===== src/rtl/seq_det_event_counter.sv =====
// rtl/seq_det_event_counter.sv - match-event counter behind the "11" sequence detector
// Turns the level detect signal into counted events, run lengths and a sticky threshold irq.
module seq_det_event_counter #(
  parameter int CNT_W = 8,
  parameter int RUN_W = 6
) (
  input  logic             clk,
  input  logic             rst,
  input  logic             det,
  input  logic             enable,
  input  logic             clr,
  input  logic [CNT_W-1:0] thresh,
  input  logic             irq_ack,
  output logic [CNT_W-1:0] event_cnt,
  output logic [RUN_W-1:0] last_run,
  output logic [RUN_W-1:0] max_run,
  output logic             in_run,
  output logic             irq,
  output logic             ovf
);

  typedef enum logic {
    IDLE   = 1'b0,
    ACTIVE = 1'b1
  } state_t;

  localparam logic [CNT_W-1:0] CNT_MAX = '1;
  localparam logic [RUN_W-1:0] RUN_MAX = '1;

  state_t           state, state_nxt;
  logic [RUN_W-1:0] cur_run, cur_run_nxt;
  logic [RUN_W-1:0] last_run_nxt, max_run_nxt;
  logic [CNT_W-1:0] event_cnt_nxt, cnt_inc;
  logic             irq_nxt, ovf_nxt, event_hit, irq_set;

  assign cnt_inc = event_cnt + CNT_W'(1);

  always_ff @(posedge clk or posedge rst) begin
    if (rst) begin
      state     <= IDLE;
      cur_run   <= '0;
      last_run  <= '0;
      max_run   <= '0;
      event_cnt <= '0;
      in_run    <= 1'b0;
      irq       <= 1'b0;
      ovf       <= 1'b0;
    end else begin
      state     <= state_nxt;
      cur_run   <= cur_run_nxt;
      last_run  <= last_run_nxt;
      max_run   <= max_run_nxt;
      event_cnt <= event_cnt_nxt;
      in_run    <= (state_nxt == ACTIVE);
      irq       <= irq_nxt;
      ovf       <= ovf_nxt;
    end
  end

  always_comb begin
    state_nxt     = state;
    cur_run_nxt   = cur_run;
    last_run_nxt  = last_run;
    max_run_nxt   = max_run;
    event_cnt_nxt = event_cnt;
    irq_nxt       = irq;
    ovf_nxt       = ovf;
    event_hit     = 1'b0;
    irq_set       = 1'b0;

    if (clr) begin
      state_nxt     = IDLE;
      cur_run_nxt   = '0;
      last_run_nxt  = '0;
      max_run_nxt   = '0;
      event_cnt_nxt = '0;
      irq_nxt       = 1'b0;
      ovf_nxt       = 1'b0;
    end else begin
      // Run tracking ignores enable so a mid-run enable rise never fakes an edge.
      case (state)
        IDLE: begin
          if (det) begin
            state_nxt   = ACTIVE;
            cur_run_nxt = RUN_W'(1);
            event_hit   = 1'b1;
          end
        end
        ACTIVE: begin
          if (det) begin
            cur_run_nxt = (cur_run == RUN_MAX) ? cur_run : cur_run + RUN_W'(1);
          end else begin
            state_nxt    = IDLE;
            last_run_nxt = cur_run;
            max_run_nxt  = (cur_run > max_run) ? cur_run : max_run;
            cur_run_nxt  = '0;
          end
        end
        default: state_nxt = IDLE;
      endcase

      if (event_hit && enable) begin
        if (event_cnt == CNT_MAX) begin
          ovf_nxt = 1'b1;
        end else begin
          event_cnt_nxt = cnt_inc;
          irq_set       = (thresh != '0) && (cnt_inc == thresh);
        end
      end

      // A set on the same edge as an ack wins.
      if (irq_set) begin
        irq_nxt = 1'b1;
      end else if (irq_ack) begin
        irq_nxt = 1'b0;
      end
    end
  end

endmodule

===== config.mk =====
export PLATFORM = ihp-sg13g2
export DESIGN_NAME = seq_det_event_counter
export DESIGN_NICKNAME = d
export VERILOG_FILES = /design/src/rtl/seq_det_event_counter.sv
export SDC_FILE = /design/constraint.sdc
export NUM_CORES = 1
export LEC_CHECK = 0
export BUFFER_PORTS_ARGS = -buffer_cell sg13g2_buf_2
export CORE_AREA = 30 30 116 119
export DETAILED_ROUTE_END_ITERATION = 6
export DIE_AREA = 0 0 146 149
export PLACE_DENSITY = 0.78
export SETUP_SLACK_MARGIN = 0.1
export SLEW_MARGIN = 20
export SYNTH_ARGS = -nofsm -noshare
export SYNTH_HDL_FRONTEND = slang
export SYNTH_SLANG_ARGS = --single-unit

===== constraint.sdc =====
create_clock -name clk -period 1.3 [get_ports clk]
set_input_delay 0.065 -clock clk [delete_from_list [all_inputs] [get_ports clk]]
set_output_delay 0.065 -clock clk [all_outputs]
set_load 0.02 [all_outputs]

==> key figures, run 1 <==
Outcome
  – Status: finished clean

Placement
  – Placed cell count: between 200 and 300
  – # port buffers: 36
  – RD Place Congestion: 0.5013
  – Dpl cell area: 3598 um2
  – DPL Wire Length: 5.471 mm
  – Post-Place Setup Slack: roughly 0.12 ns

Power and ir drop
  – Clock power frac: 0.258
  – Sw Share: 0.1625
  – Sequential power share: 0.670
  – Static Leakage: 238.3 nW
  – Pwr dens: between 400 and 500 nW/um2
  – Int Pwr: 0.001529 W
  – Combinational power share: 0.072
  – P_sw: 0.0002967 W
  – VDD IR max: 3.334 mV

Critical path
  – Crit-path max FO: 8
  – Crit. End Element: flip-flop
  – Critical path class: reg -> reg
  – Crit path launch type: flip-flop
  – Critical Path RT: 1.39 ns
  – Crit path DAT: 1.23 ns

STA
  – Slew Viols, Final: 0
  – Worst Tran Pin Value: 0.2585 ns
  – Final setup vio count: 0
  – Slew HR: 0.8969
  – Setup TNS: 0 ns
  – Hold_ws: 0.04008 ns
  – Final Hold Fails: 0
  – Max-fanout violation count: 0
  – Fin worst setup slack: about 0.16 ns
  – Minimum clock period: roughly 1.1 ns
  – Period utilization: 0.8798
  – F_max: 874.3 MHz
  – RSZ-0062 raised after global routing: true
  – Layout Skew: approximately 0.0045 ns

Drt
  – Post-DR wirelength/cell: 24.62 um
  – Initial detailed-routing violation count: about 110
  – Post-route ant nets: 0
  – DR vias: roughly 1700
  – DRC: 0
  – Total wire length: 6.968 mm
  – DR vias/cell: 5.982
  – Drt pass-1 iters: 4

Global routing
  – Initial antenna violation count: 0
  – Global-route wire length before repair: 10.45 mm
  – Vias in the first global route: 1612
  – Largest net degree at the start of global routing: 9
  – All-Layer GR Usage: 0.04312
  – Gr ovfl total: 0

Layout
  – Nets: 296
  – Post-Layout Cell Count: 283
  – Ant diodes: 0
  – Final Cell Area: 3834 um2
  – Area Overhead vs Synth: 17.52%
  – Fraction of layout cells with a size suffix above 1: 0.2191

Clocking
  – Bufs on Longest Clock Path: 2
  – H-tree depth: 3
  – Clock latency on the worst-skew pair: 0.22 ns
  – CTS tree: built
  – Clock Sinks: 29
  – Reg clk slew, reported paths: 0.04 ns
  – Clk root buf: buf_4
  – TritonCTS Buffers: 9

Floorplanning
  – Ports: 37
  – Die area: 21750 um2
  – Tapcells: 0
  – Initial core utilization: 0.4392
  – Die Wd: 146 um
  – Core area: ~7400 um2
  – Die Height: 149 um
  – Rows: 23

Run
  – Max Cap Viol: 0

Yosys
  – Syn avg cell area: about 15 um2
  – Net Count, Synth: 233
  – Unique masters post-synth: 33
  – Area leader, netlist: dfrbpq_1
  – Largest cells by area after synthesis: dfrbpq_1 (44%), o21ai_1 (6.7%), a21oi_1 (6.4%), nand2_1 (5.8%), nor2_1 (3.8%)
  – Syn Inst Count: 219
  – Top-area cell type share of the netlist area: 0.4355
  – Warnings from Yosys: 1
  – Synthesized area: between 3000 and 4000 um2
  – Yosys reg bits: 29
  – Sequential share of the synthesized area: 0.4355

Min path
  – Worst Hold Class: in -> reg
==> power groups by stage <==
| stage | Sequential (W) | Clock (W) | Combinational [W] |
|---|---|---|---|
| finish | 0.00122 | 0.000470 | 0.000132 |
| global route | 0.00122 | 0.000521 | 0.000144 |
| CTS | 0.00122 | 0.000484 | 0.000124 |
| detailed placement | 0.00123 | 0 | 0.000123 |
| global placement | 0.00123 | 0 | 0.000120 |
| floorplan | 0.00124 | 0 | 0.0000820 |
==> path summary, 6_finish.rpt <==
kind                                   startpoint                 endpoint  slack, ns  cells after the start
setup / recovery           cur_run[0]$_DFFE_PP0P_   max_run[3]$_DFFE_PP0P_       0.16                      6
hold / removal                            irq_ack          irq$_DFFE_PP0P_       0.04                      3
setup reg to reg           cur_run[0]$_DFFE_PP0P_   max_run[3]$_DFFE_PP0P_       0.16                      6
hold reg to reg                   ovf$_DFFE_PP0P_          ovf$_DFFE_PP0P_       0.29                      2
max in group asynchronous                     rst   cur_run[3]$_DFFE_PP0P_       0.83                      3
min in group asynchronous                     rst  last_run[4]$_DFFE_PP0P_       0.18                      2
==> cell usage in the layout (no fill, tap or decap), types with 2 or more instances in the layout <==
cell      netlist  final
buf_2           2     38
nand2_1        26     26
dfrbpq_1       29     25
o21ai_1        24     24
a21oi_1        23     23
buf_1           5     21
inv_1          14     17
nor2_1         17     16
buf_4           0     10
nand4_1         7      7
xnor2_1         7      7
nand2b_1        8      7
nand3_1         6      6
nand3b_1        6      6
xor2_1          5      5
nor2b_1         6      5
a221oi_1        5      5
a22oi_1         4      4
dfrbpq_2        0      4
and2_1          3      3
nor2_2          2      3
nor4_1          3      3
nor2b_2         1      2
a21oi_2         2      2
and3_1          2      2
nor3_1          2      2
or3_1           2      2
==> through the flow <==
step,utilization,total power [W]
2_1_floorplan,-,0.001320
4_1_cts,0.5042,0.001829
3_3_place_gp,0.4844,0.001354
3_5_place_dp,0.4844,0.001358
6_report,0.5161,0.001826
5_1_grt,0.5161,0.001887
==> cell type report <==
| type | count | area (um2) |
|---|---|---|
| inverter | 14 | 76.20 |
| timing repair buffer | 61 | 528.0 |
| multi-input combinational | 167 | 1655 |
| clock buffer | 9 | 130.6 |
| sequential | 29 | 1428 |
| clock inverter | 3 | 16.33 |
| fill | 441 | 3594 |
==> flip-flops by register name, summed over array words and instances, names as in the netlist <==
register and flops:
cur_run 6, irq 1, ovf 1, max_run 6, event_cnt 8, last_run 6, state 1
==> worst max-delay path, cell delays in order, from the launching register on <==
cell	delay, ns
dfrbpq_2	0.23
nor2b_2	0.13
a221oi_1	0.08
or3_1	0.17
a221oi_1	0.20
nor2_2	0.10
o21ai_1	0.10
==> layer usage <==
metal / vias up / routed length (um) / GRT usage
Metal5: - / 0 / 0
Metal4: 0 / 254 / 0
Metal3: 51 / 2620 / 0.05867
Metal2: 727 / 4093 / 0.1219
Metal1: 915 / - / -
==> cell usage after synthesis, drive strengths merged <==
master	instances
a22oi	4
nand3	6
xnor2	7
mux2	1
nor2b	7
nand3b	6
a221oi	5
or3	2
a21o	1
dfrbpq	29
xor2	5
nor4	3
or4	1
and3	2
nand2b	8
inv	14
and4	1
nor3	3
a21oi	25
nor2	19
o21ai	24
buf	9
nand2	26
nand4	7
and2	4
==> what timing repair did <==
| item | 4_1_cts | 5_1_grt |
|---|---|---|
| gates resized for setup | 0 | 8 |
| setup buffers | 0 | 6 |
| endpoints found under the setup margin | 0 | 9 |
| hold buffers | 0 | 1 |
| endpoints found under the hold margin | 0 | 2 |
==> cells by family after synthesis <==
kind of cell    share of synthesized area
compound gates                     0.1790
xor+xnor                          0.05340
buf+inv                           0.06118
flops                              0.4355
mux                              0.005562
simple gates                       0.2653
(Power assumes the default switching activity.)
==> inputs of run 2 (changes only) <==
--- a/config.mk
+++ b/config.mk
@@ -5,11 +5,13 @@
 export SDC_FILE = /design/constraint.sdc
 export NUM_CORES = 1
 export LEC_CHECK = 0
+export ABC_AREA = 1
 export BUFFER_PORTS_ARGS = -buffer_cell sg13g2_buf_2
-export CORE_AREA = 30 30 116 119
+export CORE_AREA = 30 30 123 103
+export CTS_BUF_LIST = sg13g2_buf_16
 export DETAILED_ROUTE_END_ITERATION = 6
-export DIE_AREA = 0 0 146 149
-export PLACE_DENSITY = 0.78
+export DIE_AREA = 0 0 153 133
+export PLACE_DENSITY = 0.79
 export SETUP_SLACK_MARGIN = 0.1
 export SLEW_MARGIN = 20
 export SYNTH_ARGS = -nofsm -noshare
==> run 2 against run 1 <==
  * First-iteration DRC count shrank 14%
  * Worst setup slack lost 0.056 ns
  * Non-clock buffer count grew 6
  * Combinational power grew 69%
  * Critical path depth grew 3
  * Final cell count shrank 1.8%
  * Register-to-register slack lost 0.06 ns
  * Synthesized cell count shrank 7.3%
  * Global-route usage shrank 0.19 points
  * Fmax shrank 4.6%
  * Synthesized area shrank 12%
  * Critical path type unchanged
==> key figures, run 2 <==
Floorplanning
  – Initial core utilization: 0.4303 (-0.008855)
  – Core area: 6653 um2 (-10%)
  – Ports: 37 (unchanged)
  – Die Height: 133 um (-11%)
  – Die area: 20350 um2 (-6.5%)
  – Die Wd: 153 um (+4.8%)
  – Tapcells: 0 (unchanged)
  – Rows: 19 (-17%)

Yosys
  – Top-count cell post-synth: nand2_1
  – Top-area cell type share of the netlist area: 0.4962 (+0.06074)
  – Largest cells by area after synthesis: dfrbpq_1 (50%), nand2_1 (10%), o21ai_1 (7.0%), inv_1 (5.5%), a21oi_1 (4.4%)
  – Synthesized area: 2863 um2 (-12%)
  – Net Count, Synth: 217 (-6.9%)
  – Synth cell count leaders: nand2_1 (41), dfrbpq_1 (29), inv_1 (29)
  – Sequential share of the synthesized area: 0.4962 (+0.06074)
  – Area leader, netlist: dfrbpq_1
  – Syn Inst Count: 203 (-7.3%)
  – Post-synth top flop: dfrbpq_1
  – Yosys reg bits: 29 (unchanged)
  – Syn avg cell area: 14.10 um2 (-5.3%)
  – Unique masters post-synth: 21 (-36%)
  – Warnings from Yosys: 1 (unchanged)

Drt
  – Drt pass-1 iters: 4 (unchanged)
  – Post-route ant nets: 0 (unchanged)
  – DR vias/cell: 5.719 (-4.4%)
  – DRC: 0 (unchanged)
  – Metal4 routed WL: 184 um (-28%)
  – Total wire length: 6.411 mm (-8.0%)
  – WL Metal2: 3.457 mm (-16%)
  – Initial detailed-routing violation count: 95 (-14%)
  – Post-DR wirelength/cell: 23.06 um (-6.3%)
  – DR vias: 1590 (-6.1%)
  – WL Metal3: 2.768 mm (+5.6%)

Power and ir drop
  – Clock power frac: 0.470 (+0.212)
  – Total power: 0.002854 W (+56%)
  – Int Pwr: 0.002367 W (+55%)
  – P_sw: 0.0004871 W (+64%)
  – Pwr dens: 743.7 nW/um2 (+56%)
  – Combinational power share: 0.078 (+0.006)
  – Static Leakage: 207.1 nW (-13%)
  – Sequential power share: 0.452 (-0.218)
  – VDD IR max: 5.889 mV (+77%)
  – Sw Share: 0.1707 (+0.008157)

Layout
  – Number of flip-flops in the largest register: 8 (unchanged)
  – Area Overhead vs Synth: 34.03%
  – Biggest register: event_cnt
  – Most common cell after layout, fill and taps aside: buf_2
  – Final Cell Area: 3837 um2 (about the same)
  – Layout fillers: 342 (-22%)
  – Leading cell types in the layout, fill and taps excluded: buf_2 (40), nand2_1 (37), inv_1 (30), buf_1 (27), dfrbpq_1 (24)
  – Ant diodes: 0 (unchanged)
  – Fraction of layout cells with a size suffix above 1: 0.2338 (+0.01473)
  – Nets: 291 (-1.7%)

Global routing
  – Vias in the first global route: 1513 (-6.1%)
  – Largest net degree at the start of global routing: 9 (unchanged)
  – Initial antenna violation count: 0 (unchanged)
  – Gr ovfl total: 0 (unchanged)
  – Global-route wire length before repair: 9.302 mm (-11%)
  – All-Layer GR Usage: 0.04126 (-0.001857)

Critical path
  – Critical path class: reg -> reg
  – Reg2Reg Depth: 9 (+3)
  – Crit path launch type: flip-flop
  – Crit path DAT: 1.24 ns (about the same)
  – Crit. End Element: flip-flop
  – Crit-path max FO: 5 (-3)
  – Critical Path RT: 1.34 ns (-0.05 ns)

Placement
  – Dpl cell area: 3253 um2 (-9.6%)
  – # port buffers: 36 (unchanged)
  – RD Place Congestion: 0.4975 (-0.76%)
  – DPL Wire Length: 4.862 mm (-11%)

Clocking
  – Reg clk slew, reported paths: 0.02 ns (-0.02 ns)
  – H-tree depth: 3 (unchanged)
  – Clock Sinks: 29 (unchanged)
  – Hold Buf Count CTS: 0 (unchanged)
  – CTS tree: built
  – Bufs on Longest Clock Path: 2 (unchanged)
  – Clock latency on the worst-skew pair: 0.16 ns (-0.06 ns)
  – TritonCTS Buffers: 9 (unchanged)
  – Clk root buf: buf_16

STA
  – RSZ-0062 raised after global routing: true
  – Minimum clock period: 1.199 ns (+0.05574 ns)
  – Period utilization: 0.9227 (+0.04288)
  – Final Hold Fails: 0 (unchanged)
  – F_max: 833.7 MHz (-4.6%)
  – Slew HR: 0.9063 (+0.009366)
  – Final setup vio count: 0 (unchanged)
  – Max-fanout violation count: 0 (unchanged)
  – Setup TNS: 0 ns (unchanged)
  – Slew Viols, Final: 0 (unchanged)
  – Layout Skew: 0.003953 ns (-0.0005238 ns)
  – Worst Tran Pin Value: 0.2350 ns (-0.02348 ns)

Min path
  – Worst hold stages: 2 (-1)
  – Worst Hold Class: in -> reg

Outcome
  – Status: finished clean

Run
  – Max Cap Viol: 0 (unchanged)
==> run 2: cell count changes after synthesis, sizes merged, moves of 5 or more <==
cell	before	now
buf	9	4
a21oi	25	14
inv	14	29
nand3b	6	1
nand2	26	41
a221oi	5	0
nand3	6	13
==> run 2: layer usage <==
layer,share of wire,track usage,vias up
Metal1,-,-,840
Metal2,0.54,0.1007,696
Metal3,0.43,0.06814,54
Metal4,0.029,0,0
Metal5,0,0,-
==> run 2: repair_timing <==
action	CTS	global route
setup buffers	4	12
endpoints found under the setup margin	1	14
pin swaps	1	9
gates cloned	0	0
gates resized for setup	1	15
==> run 2: kinds of logic (layout without fill, tap and decap cells) <==
kind of cell	count (synthesis)	count (layout)	synth area share
and+or+nand+nor	93	93	0.2662
buffers and inverters	33	108	0.07162
DFF	29	29	0.4962
AOI/OAI and AO/OA	44	44	0.1457
xor gates and xnor gates	4	4	0.02028
==> run 2: cell type report <==
class / instances / area [um2] / share of cell area
multi-input cells: 141 / 1263 / 0.3291
inverters: 29 / 161.5 / 0.04208
flip-flops and latches: 29 / 1430 / 0.3726
repair buffers: 67 / 558.8 / 0.1456
clock inverters: 3 / 16.33 / 0.004255
clock buffers: 9 / 408.2 / 0.1064
==> run 2: final timing paths <==
path	start	end	slack, ns
worst max register to register	event_cnt[0]$_DFFE_PP0P_	event_cnt[5]$_DFFE_PP0P_	0.10
max in group asynchronous	rst	max_run[4]$_DFFE_PP0P_	0.77
worst min-delay path	clr	ovf$_DFFE_PP0P_	0.07
worst min register to register	last_run[3]$_DFFE_PP0P_	last_run[3]$_DFFE_PP0P_	0.31
worst max-delay path	event_cnt[0]$_DFFE_PP0P_	event_cnt[5]$_DFFE_PP0P_	0.10
min in group asynchronous	rst	event_cnt[3]$_DFFE_PP0P_	0.22
==> run 2: stage by stage <==
stage	utilization	std cells	hold WS [ns]	setup slack (ns)
2_1_floorplan	-	203	0.1177	0.1133
3_5_place_dp	0.4890	250	0.2323	0.06919
3_3_place_gp	0.4890	250	0.2322	0.1038
4_1_cts	0.5577	266	0.06414	0.1010
5_1_grt	0.5768	278	0.07250	0.04090
6_report	0.5768	278	0.06860	0.1006
==> run 2: worst max-delay path, stage by stage, from the launching register on <==
cell	delay (ns)
dfrbpq_2	0.20
nand3_1	0.10
buf_1	0.09
nor3_2	0.10
nand4_1	0.12
a21o_2	0.20
buf_1	0.09
buf_1	0.08
nand4_1	0.04
o21ai_1	0.06
==> run 2: power groups by stage <==
stage | combinational, W | sequential, W | clock, W
final | 0.000223 | 0.00129 | 0.00134
after global routing | 0.000247 | 0.00129 | 0.00138
after CTS | 0.000207 | 0.00129 | 0.00135
after detailed placement | 0.000205 | 0.00129 | 0
after global placement | 0.000201 | 0.00129 | 0
after floorplan | 0.000107 | 0.00131 | 0
==> inputs of run 3 (changes only) <==
--- a/config.mk
+++ b/config.mk
@@ -11,7 +11,8 @@
 export CTS_BUF_LIST = sg13g2_buf_16
 export DETAILED_ROUTE_END_ITERATION = 6
 export DIE_AREA = 0 0 153 133
-export PLACE_DENSITY = 0.79
+export MAX_ROUTING_LAYER = Metal4
+export PLACE_DENSITY = 0.82
 export SETUP_SLACK_MARGIN = 0.1
 export SLEW_MARGIN = 20
 export SYNTH_ARGS = -nofsm -noshare
==> constraint.sdc (replaced) <==
create_clock -name clk -period 0.96 [get_ports clk]
set_input_delay 0.048 -clock clk [delete_from_list [all_inputs] [get_ports clk]]
set_output_delay 0.048 -clock clk [all_outputs]
set_load 0.02 [all_outputs]
==> run 3 against run 2 <==
  * The run now ends with setup timing unresolved
  * Combinational power grew 84%
  * Clock skew shrank 0.00058 ns
  * Via count grew 13%
  * Power grew 40%
  * Critical endpoint is now irq$_DFFE_PP0P_
  * Largest power group unchanged
==> key figures, run 3 (same netlist as run 2, synthesis figures left out) <==
Drt
  – Initial detailed-routing violation count: 105 (+11%)
  – Metal4 routed WL: 433 um (+140%)
  – WL Metal2: 4.108 mm (+19%)
  – DR vias/cell: 5.435 (-5.0%)
  – DR vias: 1799 (+13%)
  – Post-DR wirelength/cell: 22.58 um (-2.1%)
  – Post-route ant nets: 0 (unchanged)
  – Total wire length: 7.475 mm (+17%)
  – DRC: 0 (unchanged)
  – WL Metal3: 2.933 mm (+6.0%)
  – Drt pass-1 iters: 4 (unchanged)

Critical path
  – R2R setup slack: -0.27 ns (-0.37 ns)
  – Reg2reg end: irq$_DFFE_PP0P_
  – R2R Path Start: event_cnt[1]$_DFFE_PP0P_
  – Crit path DAT: 1.27 ns (+0.03 ns)
  – Critical path class: reg -> reg
  – Crit path launch type: flip-flop
  – CP startpoint: event_cnt[1]$_DFFE_PP0P_
  – CP top delay family: simple AND/OR/NAND/NOR gates
  – Crit. End Element: flip-flop
  – Setup crit end: irq$_DFFE_PP0P_
  – Cell repeated most along the worst path: nand3_1
  – Critical Path RT: 1.00 ns (-0.34 ns)
  – Reg2Reg Depth: 12 (+3)
  – WP buf/inv: 3 (unchanged)
  – Crit-path max FO: 3 (-2)
  – Stages on worst setup path: 12 (+3)
  – Slowest cell on crit path: dfrbpq_2
  – CP peak stage delay: 0.19 ns (about the same)
  – Crit path cell chain: nand3_1 -> buf_4 -> nor3_2 -> nand3_1 -> buf_4 -> nand2_2 -> buf_1 -> nand3_1 -> nand3_1 -> nor2_1 -> nor2b_1 -> nor2b_1

Clocking
  – Hold Buf Count CTS: 0 (unchanged)
  – Clock latency on the worst-skew pair: 0.16 ns (about the same)
  – Clock Sinks: 29 (unchanged)
  – Clk root buf: buf_16
  – Bufs on Longest Clock Path: 2 (unchanged)
  – TritonCTS Buffers: 9 (unchanged)
  – CTS tree: built
  – H-tree depth: 3 (unchanged)
  – Reg clk slew, reported paths: 0.02 ns (about the same)

Outcome
  – Failing checks: setup timing
  – Status: finished, violations left

Layout
  – Post-Layout Cell Count: 331 (+19%)
  – Biggest register: event_cnt
  – Ant diodes: 0 (unchanged)
  – Number of flip-flops in the largest register: 8 (unchanged)
  – Area Overhead vs Synth: 56.34%
  – Leading cell types in the layout, fill and taps excluded: buf_1 (61), buf_2 (46), inv_1 (31), nand2_1 (30), o21ai_1 (22)
  – Final Cell Area: 4476 um2 (+17%)
  – Nets: 340 (+17%)
  – Most common cell after layout, fill and taps aside: buf_1
  – Fraction of layout cells with a size suffix above 1: 0.3414 (+0.1076)

Power and ir drop
  – Static Leakage: 172.9 nW (-16%)
  – VDD IR max: 8.248 mV (+40%)
  – Total power: 0.004003 W (+40%)
  – Pwr dens: 894.2 nW/um2 (+20%)

Global routing
  – Gr ovfl total: 0 (unchanged)
  – Vias in the first global route: 1737 (+15%)
  – Initial antenna violation count: 0 (unchanged)
  – Largest net degree at the start of global routing: 9 (unchanged)
  – Global-route wire length before repair: 10.98 mm (+18%)
  – All-Layer GR Usage: 0.06683 (+0.02557)

Floorplanning
  – Die Wd: 153 um (unchanged)
  – Die area: 20350 um2 (unchanged)
  – Core area: 6653 um2 (unchanged)
  – Tapcells: 0 (unchanged)
  – Initial core utilization: 0.4303 (unchanged)
  – Die Height: 133 um (unchanged)
  – Rows: 19 (unchanged)
  – Ports: 37 (unchanged)

STA
  – Worst Tran Pin Value: 0.2275 ns (-0.007527 ns)
  – Slew Viols, Final: 0 (unchanged)
  – Layout Skew: 0.003374 ns (-0.0005787 ns)
  – Final setup vio count: 17 (+17)
  – Minimum clock period: 1.225 ns (+0.02581 ns)
  – Period utilization: 1.276 (+0.3537)
  – RSZ-0062 raised after global routing: true
  – Fin worst setup slack: -0.2653 ns (-0.3658 ns)
  – Final Hold Fails: 0 (unchanged)
  – F_max: 816.2 MHz (-2.1%)
  – Slew HR: 0.9093 (+0.003002)
  – Max-fanout violation count: 0 (unchanged)

Run
  – Max Cap Viol: 0 (unchanged)

Placement
  – Dpl cell area: 3578 um2 (+10%)
  – RD Place Congestion: 0.6149 (+24%)
  – Placed cell count: 285 (+14%)
  – # port buffers: 36 (unchanged)
  – DPL Wire Length: 5.215 mm (+7.2%)

Min path
  – Worst Hold Class: in -> reg
==> run 3: cell type report <==
class	instances	area, um2
fill	315	2177
sequential	29	1437
multi-input combinational	141	1381
timing repair buffer	116	1045
clock buffer	9	408.2
inverter	29	166.9
clock inverter	7	38.10
==> run 3: worst min-delay path by stage <==
| stage | startpoint | end | slack, ns | depth (start not counted) |
|---|---|---|---|---|
| floorplan | clr | ovf$_DFFE_PP0P_ | 0.10 | 1 |
| global placement | clr | ovf$_DFFE_PP0P_ | 0.21 | 2 |
| detailed placement | clr | ovf$_DFFE_PP0P_ | 0.22 | 2 |
| CTS | clr | ovf$_DFFE_PP0P_ | 0.05 | 2 |
| global route | clr | ovf$_DFFE_PP0P_ | 0.06 | 2 |
| finish | clr | ovf$_DFFE_PP0P_ | 0.06 | 2 |
==> run 3: metal layers <==
layer,vias up,part of all wire,track usage
Metal5,-,0,-
Metal4,0,0.058,0.001116
Metal3,68,0.39,0.07206
Metal2,784,0.55,0.1257
Metal1,947,-,-
==> run 3: through the flow <==
step                      hold slack, ns  TNS [ns]  setup slack [ns]    util
final                            0.05749    -2.073           -0.2653  0.6728
after CTS                        0.05183    -1.373           -0.2130  0.6488
after floorplan                   0.1007    -1.285           -0.1701       -
after global routing             0.05836    -3.456           -0.3501  0.6728
after detailed placement          0.2193    -1.503           -0.2573  0.5378
after global placement            0.2089   -0.8581           -0.1504  0.5378
==> run 3: repair_timing <==
action / CTS / global route
setup buffers: 23 / 7
setup endpoints to repair: 24 / 28
resized for setup: 24 / 22
gates cloned: 0 / 0
hold endpoints to repair: 0 / 0
pin swaps: 13 / 12
==> run 3: power breakdown <==
part           internal [W]  switching, W
Combinational      0.000193      0.000217
Clock               0.00138      0.000466
Sequential          0.00172     0.0000288
